==> src/rtl/mega_mul_unit.sv <==
// mega_mul_unit
// Sequential shift-add multiplier covering the MUL/MULS/MULSU and
// FMUL/FMULS/FMULSU family. Operands are reduced to magnitudes at capture,
// multiplied one bit per clock, then sign/fraction corrected in a final step.
//
// Ports
//   clk            clock, all state changes on the rising edge
//   rst_n          asynchronous active-low reset
//   start          request, sampled only while idle
//   flush          synchronous cancel of the operation in progress
//   mode[2:0]      000 MUL, 001 MULS, 010 MULSU, 011 FMUL, 100 FMULS,
//                  101 FMULSU, 110/111 treated as MUL
//   in_1[W-1:0]    multiplicand (signed operand for the SU variants)
//   in_2[W-1:0]    multiplier (unsigned operand for the SU variants)
//   busy           operation in progress
//   done           one-cycle pulse: out and flags newly valid
//   out[2W-1:0]    product
//   ALU_FLAG_C_OUT carry flag (MSB of the unshifted product)
//   ALU_FLAG_Z_OUT zero flag (out == 0)
module mega_mul_unit #(
  parameter int WIDTH = 8
) (
  input  logic               clk,
  input  logic               rst_n,
  input  logic               start,
  input  logic               flush,
  input  logic [2:0]         mode,
  input  logic [WIDTH-1:0]   in_1,
  input  logic [WIDTH-1:0]   in_2,
  output logic               busy,
  output logic               done,
  output logic [2*WIDTH-1:0] out,
  output logic               ALU_FLAG_C_OUT,
  output logic               ALU_FLAG_Z_OUT
);

  localparam int PW    = 2 * WIDTH;
  localparam int CNT_W = $clog2(WIDTH + 1);
  localparam logic [CNT_W-1:0] LAST_STEP = CNT_W'(WIDTH - 1);

  typedef enum logic [1:0] {IDLE, RUN, FIX} state_t;

  state_t state, state_nxt;

  // Magnitude of an operand. The most negative value maps onto 2^(W-1),
  // which still fits when the result is read back as unsigned.
  function automatic logic [WIDTH-1:0] magnitude(input logic signed [WIDTH-1:0] v,
                                                 input logic is_signed);
    logic signed [WIDTH-1:0] neg_v;
    neg_v = -v;
    return (is_signed && (v < 0)) ? neg_v : v;
  endfunction

  // Sign and fraction correction: {carry, corrected product}.
  // Carry is taken from the signed product before the fractional shift.
  function automatic logic [PW:0] fix_product(input logic [PW-1:0] mag_prod,
                                              input logic neg,
                                              input logic frac);
    logic signed [PW-1:0] p;
    logic        [PW-1:0] o;
    p = neg ? -$signed(mag_prod) : $signed(mag_prod);
    o = frac ? {p[PW-2:0], 1'b0} : p;
    return {p[PW-1], o};
  endfunction

  logic sgn_1, sgn_2, frac_sel;
  logic accept, finish, step;
  logic [PW:0] fixed;

  logic [PW-1:0]    mcand_p0;
  logic [WIDTH-1:0] mplier_p0;
  logic             neg_p0;
  logic             frac_p0;
  logic [CNT_W-1:0] cnt_p0;
  logic [PW-1:0]    acc_p1;

  always_comb begin
    sgn_1    = 1'b0;
    sgn_2    = 1'b0;
    frac_sel = 1'b0;
    case (mode)
      3'b001: begin sgn_1 = 1'b1; sgn_2 = 1'b1; end
      3'b010: begin sgn_1 = 1'b1; end
      3'b011: begin frac_sel = 1'b1; end
      3'b100: begin sgn_1 = 1'b1; sgn_2 = 1'b1; frac_sel = 1'b1; end
      3'b101: begin sgn_1 = 1'b1; frac_sel = 1'b1; end
      default: ;
    endcase
  end

  // flush in IDLE also blocks a simultaneous start
  assign accept = (state == IDLE) && start && !flush;
  assign step   = (state == RUN) && !flush;
  assign finish = (state == FIX) && !flush;
  assign busy   = (state != IDLE);
  assign fixed  = fix_product(acc_p1, neg_p0, frac_p0);

  always_comb begin
    state_nxt = state;
    case (state)
      IDLE:    if (accept) state_nxt = RUN;
      RUN:     if (flush) state_nxt = IDLE;
               else if (cnt_p0 == LAST_STEP) state_nxt = FIX;
      FIX:     state_nxt = IDLE;
      default: state_nxt = IDLE;
    endcase
  end

  always_ff @(posedge clk or negedge rst_n) begin
    if (!rst_n) state <= IDLE;
    else        state <= state_nxt;
  end

  // Capture stage: operand magnitudes, result sign and fraction flag
  always_ff @(posedge clk or negedge rst_n) begin
    if (!rst_n) begin
      mcand_p0  <= '0;
      mplier_p0 <= '0;
      neg_p0    <= 1'b0;
      frac_p0   <= 1'b0;
      cnt_p0    <= '0;
      acc_p1    <= '0;
    end else if (accept) begin
      mcand_p0  <= PW'(magnitude($signed(in_1), sgn_1));
      mplier_p0 <= magnitude($signed(in_2), sgn_2);
      neg_p0    <= (in_1[WIDTH-1] & sgn_1) ^ (in_2[WIDTH-1] & sgn_2);
      frac_p0   <= frac_sel;
      cnt_p0    <= '0;
      acc_p1    <= '0;
    end else if (step) begin
      // Shift-add stage: one multiplier bit per edge
      if (mplier_p0[0]) acc_p1 <= acc_p1 + mcand_p0;
      mcand_p0  <= mcand_p0 << 1;
      mplier_p0 <= mplier_p0 >> 1;
      cnt_p0    <= cnt_p0 + CNT_W'(1);
    end
  end

  // Correction stage: results only change on a completed operation
  always_ff @(posedge clk or negedge rst_n) begin
    if (!rst_n) begin
      done           <= 1'b0;
      out            <= '0;
      ALU_FLAG_C_OUT <= 1'b0;
      ALU_FLAG_Z_OUT <= 1'b0;
    end else begin
      done <= finish;
      if (finish) begin
        out            <= fixed[PW-1:0];
        ALU_FLAG_C_OUT <= fixed[PW];
        ALU_FLAG_Z_OUT <= (fixed[PW-1:0] == '0);
      end
    end
  end

endmodule

==> config.mk <==
export PLATFORM = asap7
export DESIGN_NAME = mega_mul_unit
export DESIGN_NICKNAME = d
export VERILOG_FILES = /design/src/rtl/mega_mul_unit.sv
export SDC_FILE = /design/constraint.sdc
export NUM_CORES = 1
export LEC_CHECK = 0
export BUFFER_PORTS_ARGS = -buffer_cell BUFx2_ASAP7_75t_R
export CORE_UTILIZATION = 56
export CORNER = TC
export CTS_BUF_LIST = BUFx4_ASAP7_75t_R
export CTS_CLUSTER_SIZE = 8
export DETAILED_ROUTE_END_ITERATION = 7
export GPL_ROUTABILITY_DRIVEN = 1
export GPL_TIMING_DRIVEN = 1
export HOLD_SLACK_MARGIN = 15.0
export PLACE_DENSITY = 0.8
export RECOVER_POWER = 100
export SLEW_MARGIN = 20
export SYNTH_ARGS = -nofsm -noshare
export SYNTH_HDL_FRONTEND = slang
export SYNTH_SLANG_ARGS = --single-unit
==> constraint.sdc <==
# times in ps, capacitances in fF
create_clock -name clk -period 380 [get_ports clk]
set_input_delay 38 -clock clk [delete_from_list [all_inputs] [get_ports clk]]
set_output_delay 38 -clock clk [all_outputs]
set_load 3 [all_outputs]
==> impl_metrics.tcl, run 1 <==
set metrics [dict create \
    outcome "finished, final reports clean" \
    startpoint_type "flip-flop" \
    antennaDiodeCount 0 \
    seq_area_frac_synth 0.340 \
    worstHoldPathCells 4 \
    rsz0062_at_grt "false" \
    worst_path_max_delay_cell "DFFASRHQNx1_ASAP7_75t_R" \
    pin_count 43 \
    floorplan.core_area_um2 130 \
    worstRegToRegCells 8 \
    grt_start_max_net_pins 35 \
    cellPowerDensity_nw_per_um2 10900 \
    comb_power_share 0.574 \
    area_growth_syn_to_layout_pct 13.2 \
    critPathCaptureType "flip-flop" \
    finalSetupViolCount 0 \
    postRouteAntennaNets 0 \
    clk_latency_ps 62 \
    number_of_iterations_in_the_first_detailed_routing_pass 4 \
    drc 0 \
    detailed_place_hpwl_mm 1.03 \
    yosys.cell_types.count 41 \
    hold_path_end "mplier_p0[7]$_DFFE_PN0P_" \
    timing.critical_path.slowest_cell_delay_ps 65 \
    post-synth-top-area-fraction 0.340 \
    max-cap-violations 0 \
    clock_tree.buffer_depth 2 \
    first_global_vias 4962 \
    slew_headroom 0.475 \
    cts_post_setup_buffers_inserted 0 \
    timing_worst_slew_pin_value_ps 168 \
    place_congestion 0.551 \
    m4WireLength_um 117 \
    ff2ff_setup_slack_ps 15 \
    fp-row-count 42 \
    syn-cell-area_um2 74.8 \
    cell_internal_pwr_uw 547 \
    yosys.area.top_type "DFFASRHQNx1_ASAP7_75t_R" \
    floorplan.die_area_um2 184 \
    setup-tns-final_ps 0 \
    cellLeakagePower_nw 62.3 \
    timing.rr.end "ALU_FLAG_Z_OUT$_DFFE_PN0P_" \
    routed_wire_length_per_instance_um 1.75 \
    cts-buffers-inserted 9 \
    netlist_instances 548 \
    synth-async-reset-ratio 1.00 \
    critical_path_peak_fanout 12 \
    clockPowerShare 0.140 \
    post_synth_main_area_contributors "DFFASRHQNx1_ASAP7_75t_R (34%), AO21x1_ASAP7_75t_R (6.4%), XNOR2x2_ASAP7_75t_R (6.4%)" \
    clkSinkCount 67 \
    layout_common_cells "DFFASRHQNx1_ASAP7_75t_R (67), TIEHIx1_ASAP7_75t_R (67), BUFx2_ASAP7_75t_R (56)" \
    setup.worst_path.class "flip-flop to flip-flop" \
    h_tree_lvl_count 3 \
    timing.fmax_mhz 2740 \
    tritoncts "built" \
    vias 5184 \
    finalMaxSlewViolations 0 \
    dominantRegCellSynth "DFFASRHQNx1_ASAP7_75t_R" \
    cts_hold_buffers 4 \
    share_of_total_power_in_sequential_cells 0.286 \
    detail_route.wirelength.m2_um 483 \
    holdCritStartpoint "in_2[6]" \
    switching_share 0.408 \
    wl_m3_um 691 \
    synthesis.area_per_instance_um2 0.136 \
    finalCritPeriodShare 0.960 \
    min-delay-path-class "primary input to flip-flop" \
    drt_iter0_drc 62 \
    finalCriticalPeriod_ps 365 \
    placement.io_buffers 42 \
    vdd_ir_drop_max_uv 3310 \
    finalHoldViolCount 0 \
    critical_path_arrival_ps 407 \
    initial_core_utilization 0.573 \
    final_layout_size_suffix_gt1_frac 0.375 \
    globalRoute.totalOverflow 0 \
    grt.total_usage 0.0923 \
    worst_setup_hold_path_clk_slew_ps 21 \
    wire_length_of_the_first_global_routing_pass_mm 2.23 \
    clock-root-buffer "BUFx4_ASAP7_75t_R" \
    chipWidth_um 13.6 \
    post_cts.resized_instances 0 \
    power_switching_uw 377 \
    vias_per_cell 6.88 \
    finClkSkew_ps 4.24 \
    die_y_um 13.6 \
    crit_path_frequent_cell "OR5x1_ASAP7_75t_R" \
    nNetsFinal 688 \
    critical_path_required_ps 422 \
    cp_cell_sequence "BUFx2 -> AND4x1 -> AO21x1 -> XNOR2x2 -> NAND2x1 -> OR5x1 -> OR5x1 -> OAI22x1" \
    utilization 0.649 \
    rr_startpoint "acc_p1[0]$_DFFE_PN0P_" \
    drt_wl_total_mm 1.31 \
    synth_seq_cells 67 \
    ys.warnings.count 1 \
]
layout make-up:
cell class | count | area [um2]
Inverter | 51 | 2.23
Clock inverter | 4 | 0.233
Tie cell | 67 | 2.93
Multi-Input combinational cell | 386 | 43.7
Tap cell | 84 | 2.45
Fill cell | 673 | 45.8
Sequential cell | 67 | 25.4
Clock buffer | 12 | 1.22
Timing Repair Buffer | 82 | 6.47
worst max path at each step:
stage	startpoint	endpoint	slack, ps	cells after the start
finish	acc_p1[0]$_DFFE_PN0P_	ALU_FLAG_Z_OUT$_DFFE_PN0P_	15	8
global route	acc_p1[0]$_DFFE_PN0P_	ALU_FLAG_Z_OUT$_DFFE_PN0P_	4	8
CTS	acc_p1[1]$_DFFE_PN0P_	acc_p1[14]$_DFFE_PN0P_	20	9
detailed placement	acc_p1[1]$_DFFE_PN0P_	acc_p1[14]$_DFFE_PN0P_	21	9
global placement	acc_p1[1]$_DFFE_PN0P_	acc_p1[14]$_DFFE_PN0P_	26	9
floorplan	acc_p1[0]$_DFFE_PN0P_	acc_p1[14]$_DFFE_PN0P_	2	10
sequential cells by signal, summed over array words and instances (netlist names):
signal and cells:
out 16, cnt_p0 4, ALU_FLAG_C_OUT 1, frac_p0 1
neg_p0 1, ALU_FLAG_Z_OUT 1, done 1, state 2
mplier_p0 8, mcand_p0 16, acc_p1 16
per-stage QoR:
step                      power [mW]  cell area, um2  hold slack, ps  std cells  setup WS (ps)
after detailed placement       0.798            82.9            58.8        731           21.2
after global routing           0.960            84.7            15.1        753           4.30
after floorplan                0.735            77.7            16.8        614           2.08
final                          0.923            84.7            18.2        753           15.0
after global placement         0.788            82.9            57.6        731           25.8
after CTS                      0.926            84.7            15.6        751           20.2
synth_stat cells (9+ instances only):
| cell type | number |
|---|---|
| AND2x2_ASAP7_75t_R | 27 |
| INVx1_ASAP7_75t_R | 51 |
| AO21x1_ASAP7_75t_R | 55 |
| AND4x1_ASAP7_75t_R | 9 |
| NAND2x1_ASAP7_75t_R | 32 |
| XNOR2x2_ASAP7_75t_R | 30 |
| OR3x1_ASAP7_75t_R | 26 |
| OR2x2_ASAP7_75t_R | 12 |
| OAI21x1_ASAP7_75t_R | 18 |
| BUFx2_ASAP7_75t_R | 35 |
| OAI22x1_ASAP7_75t_R | 21 |
| OA21x2_ASAP7_75t_R | 23 |
| DFFASRHQNx1_ASAP7_75t_R | 67 |
| MAJx2_ASAP7_75t_R | 11 |
| NOR2x1_ASAP7_75t_R | 20 |
| XOR2x2_ASAP7_75t_R | 18 |
| AND3x1_ASAP7_75t_R | 22 |
| OA211x2_ASAP7_75t_R | 13 |
kinds of logic (layout without fill, tap and decap cells):
group / after synthesis / in the layout / synth area share
AO/OA/AOI/OAI: 161 / 161 / 0.254
XOR/XNOR: 49 / 49 / 0.105
adder cells (fa/ha/maj): 12 / 12 / 0.0220
buffers and inverters: 94 / 149 / 0.0749
flip-flops: 67 / 67 / 0.340
other: 1 / 67 / 0.000585
AND/OR/NAND/NOR: 164 / 164 / 0.203
metal layers:
layer	track usage	part of all wire
M2	0.200	0.37
M3	0.201	0.53
M4	0.0221	0.089
M5	0.0245	0.016
M6	0	0
M7	0	0
power by group through the flow:
stage / Combinational, mW / Clock (mW) / Sequential, mW
after floorplan: 0.498 / 0 / 0.238
after global placement: 0.521 / 0 / 0.267
after detailed placement: 0.530 / 0 / 0.269
after CTS: 0.531 / 0.130 / 0.264
after global routing: 0.554 / 0.138 / 0.268
final: 0.530 / 0.129 / 0.264
critical path, delay by kind of cell (launching register included):
kind	cells	cell delay, ps
compound gates	2	48
xor+xnor	1	29
buf+inv	1	43
flops	1	65
simple gates	4	158
Power figures use the tool's default switching activity.
==> run 2: changes to the inputs <==
PLACE_DENSITY = 0.77   (was 0.8)
==> run 2 against run 1 <==
  * Fmax up 0.47%
  * Sequential share of layout area about the same
  * Highest routed layer unchanged
  * Sequential cell count stayed put
  * Global-route usage shrank 0.077 points
  * Via count decreased by 0.25%
  * Non-clock buffer count grew 3
  * Worst setup slack improved by 1.7 ps
  * Wire length decreased by 0.23%
  * Cell count increased by 0.40%
  * First-iteration DRC count increased by 95%
==> impl_metrics.tcl, run 2 (synthesis gave the netlist of run 1 again) <==
set metrics [dict create \
    outcome "finished, final reports clean" \
    clock_tree.buffer_depth 2 \
    globalRoute.totalOverflow 0 \
    critical_path_peak_fanout 10 \
    timing.fmax_mhz 2750 \
    worstHoldPathCells 3 \
    cts-buffers-inserted 9 \
    critPathCaptureType "flip-flop" \
    antennaDiodeCount 0 \
    place_congestion 0.549 \
    finalCritPeriodShare 0.956 \
    critical_path_required_ps 425 \
    critical_path_arrival_ps 408 \
    cts_post_setup_buffers_inserted 0 \
    biggestRegsByFlops "acc_p1 (16), mcand_p0 (16), out (16)" \
    layout.filler_cells 724 \
    first_global_vias 5012 \
    finalCriticalPeriod_ps 363 \
    routed_wire_length_per_instance_um 1.73 \
    finalSetupViolCount 0 \
    pin_count 43 \
    drt_wl_total_mm 1.31 \
    drt_iter0_drc 121 \
    tritoncts "built" \
    cellPowerDensity_nw_per_um2 10800 \
    clkSinkCount 67 \
    nNetsFinal 691 \
    floorplan.die_area_um2 184 \
    switching_share 0.419 \
    post_cts.resized_instances 0 \
    max-cap-violations 0 \
    drc 0 \
    cellLeakagePower_nw 62.1 \
    final.hold.worst_slack_ps 19.1 \
    final_layout_size_suffix_gt1_frac 0.379 \
    area_growth_syn_to_layout_pct 13.3 \
    grt_start_max_net_pins 68 \
    register_area_um2 25.4 \
    finalMaxSlewViolations 0 \
    multiInputGateArea_um2 43.7 \
    layout_common_cells "DFFASRHQNx1_ASAP7_75t_R (67), TIEHIx1_ASAP7_75t_R (67), BUFx2_ASAP7_75t_R (64)" \
    grt.total_usage 0.0915 \
    chipWidth_um 13.6 \
    vdd_ir_drop_max_uv 3250 \
    floorplan.core_area_um2 130 \
    clk_latency_ps 64 \
    fp-row-count 42 \
    startpoint_type "flip-flop" \
    finClkSkew_ps 4.42 \
    power_switching_uw 385 \
    worst_setup_hold_path_clk_slew_ps 24 \
    die_y_um 13.6 \
    h_tree_lvl_count 3 \
    timing_worst_slew_pin_value_ps 304 \
    initial_core_utilization 0.573 \
    rsz0062_at_grt "false" \
    placement.io_buffers 42 \
    setup.worst_path.class "flip-flop to flip-flop" \
    setup-tns-final_ps 0 \
    cell_internal_pwr_uw 533 \
    share_of_total_power_in_sequential_cells 0.289 \
    wire_length_of_the_first_global_routing_pass_mm 2.21 \
    cts_hold_buffers 8 \
    clockPowerShare 0.143 \
    slew_headroom 0.0491 \
    postRouteAntennaNets 0 \
    number_of_iterations_in_the_first_detailed_routing_pass 4 \
    finalHoldViolCount 0 \
    vias 5171 \
    min-delay-path-class "primary input to flip-flop" \
    vias_per_cell 6.84 \
    comb_power_share 0.568 \
    worstRegToRegCells 8 \
    clock-root-buffer "BUFx4_ASAP7_75t_R" \
    detailed_place_hpwl_um 990 \
]
## run 2: cell types whose count changed in the layout (fill, tap and decap cells not counted)
cell | previous run | this run
AND4x1_ASAP7_75t_R | 10 | 9
AND4x2_ASAP7_75t_R | 0 | 1
BUFx2_ASAP7_75t_R | 56 | 64
BUFx3_ASAP7_75t_R | 24 | 20
BUFx4_ASAP7_75t_R | 12 | 9
BUFx6f_ASAP7_75t_R | 2 | 1
INVx2_ASAP7_75t_R | 4 | 2
INVx3_ASAP7_75t_R | 0 | 2
INVx4_ASAP7_75t_R | 0 | 3
## run 2: routing by layer
metal  wire length [um]  vias to the layer above  share of wire  track usage
M3                  701                      197           0.53        0.203
M5                   27                        0          0.021       0.0289
M6                    0                        0              0            0
M1                    -                     2058              -            -
M4                   88                       19          0.067       0.0214
M7                    0                        -              0            0
M2                  492                     2897           0.38        0.191
## run 2: area by class of cell
class / count / area share
multi-input cells: 386 / 0.516
tie cells: 67 / 0.0346
repair buffers: 85 / 0.0774
inverters: 51 / 0.0263
flip-flops and latches: 67 / 0.300
clock inverters: 7 / 0.00619
clock buffers: 9 / 0.0108
well taps: 84 / 0.0289
## run 2: path summary, 6_finish.rpt
check                                           startpoint                    endpoint  slack [ps]
worst max-delay path                 acc_p1[3]$_DFFE_PN0P_      acc_p1[15]$_DFFE_PN0P_          17
worst min-delay path                               in_2[1]    mplier_p0[1]$_DFFE_PN0P_          19
worst max register to register       acc_p1[3]$_DFFE_PN0P_      acc_p1[15]$_DFFE_PN0P_          17
worst min register to register  ALU_FLAG_Z_OUT$_DFFE_PN0P_  ALU_FLAG_Z_OUT$_DFFE_PN0P_          57
max in group asynchronous                            rst_n     mcand_p0[9]$_DFFE_PN0P_         238
min in group asynchronous                            rst_n          out[3]$_DFFE_PN0P_          81
## run 2: power groups by stage
| stage | combinational, mW | clock (mW) | sequential (mW) |
|---|---|---|---|
| floorplan | 0.498 | 0 | 0.238 |
| finish | 0.522 | 0.131 | 0.265 |
| CTS | 0.522 | 0.133 | 0.265 |
| global placement | 0.514 | 0 | 0.269 |
| detailed placement | 0.520 | 0 | 0.270 |
| global route | 0.543 | 0.140 | 0.270 |
## run 2: critical path, stage by stage (launching register included)
cell and delay, ps:
DFFASRHQNx1_ASAP7_75t_R 92, AO221x1_ASAP7_75t_R 36, AO221x1_ASAP7_75t_R 28, AND5x1_ASAP7_75t_R 41
AOI211x1_ASAP7_75t_R 13, BUFx2_ASAP7_75t_R 37, AO21x1_ASAP7_75t_R 34, OR4x1_ASAP7_75t_R 42
NAND3x1_ASAP7_75t_R 19
## run 2: metrics by stage
stage               instances  utilization  setup WS (ps)  power [mW]  area, um2
detailed placement        728        0.633           21.3       0.789       82.6
floorplan                 614            -           2.08       0.735       77.7
finish                    756        0.650           16.8       0.918       84.7
global placement          728        0.633           24.7       0.783       82.6
global route              756        0.650           9.13       0.952       84.7
CTS                       752        0.649           19.5       0.920       84.7
==> run 3: changes to the inputs <==
ABC_AREA = 1   (was unset)
CORE_UTILIZATION = 40   (was 56)
PLACE_DENSITY = 0.58   (was 0.77)
==> run 3 against run 2 <==
  * Wire length increased by 4.9%
  * Register-to-register slack improved by 32 ps
  * Clock skew decreased by 0.21 ps
  * Die area up 34%
  * Worst setup slack better by 32 ps
  * Clock power fell by 3%
  * Total power fell by 10%
  * Non-clock buffer count down 20
  * Count of clock-buffer cells in the layout rose by 2
  * Sequential cell count stayed put
==> impl_metrics.tcl, run 3 <==
set metrics [dict create \
    outcome "finished, final reports clean" \
    layout_commonest_cell "INVx1_ASAP7_75t_R" \
    cellPowerDensity_nw_per_um2 9800 \
    tritoncts "built" \
    max-cap-violations 0 \
    syn-cell-area_um2 75.2 \
    ys.warnings.count 1 \
    final.hold.worst_slack_ps 17.3 \
    worst_setup_hold_path_clk_slew_ps 21 \
    synth_xor_area_frac 0.0746 \
    fp-row-count 50 \
    crit_path_end "ALU_FLAG_Z_OUT$_DFFE_PN0P_" \
    share_of_synthesized_cell_area_in_full_adder_half_adder_and_majority_cells 0.00446 \
    synth_seq_cells 67 \
    number_of_iterations_in_the_first_detailed_routing_pass 4 \
    vias 5132 \
    timing_worst_slew_pin_value_ps 165 \
    initial_core_utilization 0.408 \
    chipWidth_um 15.7 \
    die_y_um 15.7 \
    cts_hold_buffers 9 \
    h_tree_lvl_count 3 \
    layout_common_cells "INVx1_ASAP7_75t_R (89), DFFASRHQNx1_ASAP7_75t_R (67), TIEHIx1_ASAP7_75t_R (67)" \
    finalSetupViolCount 0 \
    place_congestion 0.563 \
    clk_latency_ps 63 \
    grt.total_usage 0.0722 \
    ff2ff_setup_slack_ps 48 \
    netlist_instances 589 \
    timing.fmax_mhz 3020 \
    critical_path_required_ps 438 \
    vdd_ir_drop_max_uv 2490 \
    synth_compound_gate_area_share 0.264 \
    post-synth-top-area-fraction 0.338 \
    slew_headroom 0.483 \
    seq_area_frac_synth 0.338 \
    detailed_place_hpwl_mm 1.12 \
    timing.rr.end "ALU_FLAG_Z_OUT$_DFFE_PN0P_" \
    postRouteAntennaNets 0 \
    clkSinkCount 67 \
    post_synth_main_area_contributors "DFFASRHQNx1_ASAP7_75t_R (34%), OAI21x1_ASAP7_75t_R (7.3%), NOR2x1_ASAP7_75t_R (7.0%)" \
    first_global_vias 4951 \
    drc 0 \
    cts_post_setup_buffers_inserted 0 \
    synth_common_cells "INVx1_ASAP7_75t_R (86), DFFASRHQNx1_ASAP7_75t_R (67), NOR2x1_ASAP7_75t_R (60)" \
    routed_wire_length_per_instance_um 1.70 \
    post_cts.resized_instances 0 \
    post-synth-top-count-cell "INVx1_ASAP7_75t_R" \
    place_area_um2 82.4 \
    setup-tns-final_ps 0 \
    dominantRegCellSynth "DFFASRHQNx1_ASAP7_75t_R" \
    area_growth_syn_to_layout_pct 11.9 \
    pin_count 43 \
    grt_start_max_net_pins 39 \
    finalHoldViolCount 0 \
    floorplan.die_area_um2 247 \
    yosys.cell_types.count 39 \
    cellLeakagePower_nw 61.6 \
    startpoint_type "flip-flop" \
    finalMaxSlewViolations 0 \
    yosys.area.top_type "DFFASRHQNx1_ASAP7_75t_R" \
    clock-root-buffer "BUFx4_ASAP7_75t_R" \
    utilization 0.457 \
    final_layout_size_suffix_gt1_frac 0.240 \
    setup.worst_path.class "flip-flop to flip-flop" \
    synthesis.area_per_instance_um2 0.128 \
    critPathCaptureType "flip-flop" \
    cp-startpoint "neg_p0$_DFFE_PN0P_" \
    nNetsFinal 727 \
    cts-buffers-inserted 9 \
    floorplan.core_area_um2 184 \
    biggestRegsByFlops "acc_p1 (16), mcand_p0 (16), out (16)" \
    clock_tree.buffer_depth 2 \
    drt_iter0_drc 82 \
    stdcell_area_um2 84.2 \
    synth_comb_area_leader "compound AO/OA/AOI/OAI gates" \
    rr_startpoint "neg_p0$_DFFE_PN0P_" \
    finClkSkew_ps 4.21 \
    finalCriticalPeriod_ps 332 \
    finalCritPeriodShare 0.873 \
    synth_simple_gate_area_frac 0.223 \
    globalRoute.totalOverflow 0 \
    synth-async-reset-ratio 1.00 \
    critical_path_arrival_ps 389 \
    wire_length_of_the_first_global_routing_pass_mm 2.31 \
    critical_path_peak_fanout 12 \
    vias_per_cell 6.36 \
    drt_wl_total_mm 1.38 \
    placement.io_buffers 42 \
    rsz0062_at_grt "false" \
    antennaDiodeCount 0 \
    worstRegToRegCells 10 \
    min-delay-path-class "primary input to async pin" \
]
run 3: cell types whose count changed in the layout (fill, tap and decap cells not counted), moves of 24 or more:
cell | previous run | this run
NAND2x1_ASAP7_75t_R | 32 | 60
XNOR2x2_ASAP7_75t_R | 30 | 6
NOR2x1_ASAP7_75t_R | 20 | 60
OAI21x1_ASAP7_75t_R | 18 | 47
INVx1_ASAP7_75t_R | 51 | 89
run 3: report_power, final:
group | switching (mW) | leakage (nW) | total (mW) | internal, mW
sequential | 0.0511 | 10.5 | 0.250 | 0.199
clock | 0.0726 | 1.54 | 0.127 | 0.0547
combinational | 0.259 | 49.6 | 0.448 | 0.189
run 3: cells by family after synthesis:
| logic type | Yosys count |
|---|---|
| AO/OA/AOI/OAI | 182 |
| AND/OR/NAND/NOR | 181 |
| buffers and inverters | 121 |
| flip-flops | 67 |
| XOR/XNOR | 35 |
| adder cells (fa/ha/maj) | 2 |
| other | 1 |
run 3: routing by layer:
metal  up-vias  GRT usage  wire, um
M1        2065          -         -
M5           0     0.0217        31
M4          23     0.0178        69
M3         151      0.153       711
M6           0          0         0
M7           -          0         0
M2        2893      0.158       563
run 3: worst min path at each step:
stage	from	end	slack [ps]
2_1_floorplan	rst_n	ALU_FLAG_C_OUT$_DFFE_PN0P_	17
3_3_place_gp	out[10]$_DFFE_PN0P_	out[10]$_DFFE_PN0P_	57
3_5_place_dp	out[10]$_DFFE_PN0P_	out[10]$_DFFE_PN0P_	57
4_1_cts	in_1[0]	mcand_p0[0]$_DFFE_PN0P_	16
5_1_grt	in_2[0]	mplier_p0[0]$_DFFE_PN0P_	16
6_report	rst_n	out[0]$_DFFE_PN0P_	17
run 3: stage by stage:
| stage | cells | total power, mW | setup WS [ps] |
|---|---|---|---|
| 2_1_floorplan | 655 | 0.669 | 65.3 |
| 3_3_place_gp | 782 | 0.701 | 60.4 |
| 3_5_place_dp | 782 | 0.704 | 55.7 |
| 4_1_cts | 806 | 0.833 | 55.3 |
| 5_1_grt | 807 | 0.866 | 31.2 |
| 6_report | 807 | 0.826 | 48.4 |
run 3: final cells by class:
| type | count | area, um2 |
|---|---|---|
| Tap cell | 100 | 2.92 |
| Timing Repair Buffer | 65 | 4.83 |
| Tie cell | 67 | 2.93 |
| Multi-Input combinational cell | 400 | 42.6 |
| Inverter | 93 | 4.21 |
| Sequential cell | 67 | 25.4 |
| Fill cell | 987 | 100 |
| Clock buffer | 11 | 1.12 |
| Clock inverter | 4 | 0.248 |
run 3: worst max-delay path, cell delays in order (launching register included):
cell	delay, ps
DFFASRHQNx1_ASAP7_75t_R	107
INVx8_ASAP7_75t_R	30
OAI21x1_ASAP7_75t_R	28
NAND2x1_ASAP7_75t_R	38
NOR2x2_ASAP7_75t_R	22
NAND2x1_ASAP7_75t_R	20
NAND2x1_ASAP7_75t_R	14
OAI21x1_ASAP7_75t_R	18
NOR2x1_ASAP7_75t_R	19
NAND3x1_ASAP7_75t_R	17
OAI21x1_ASAP7_75t_R	11
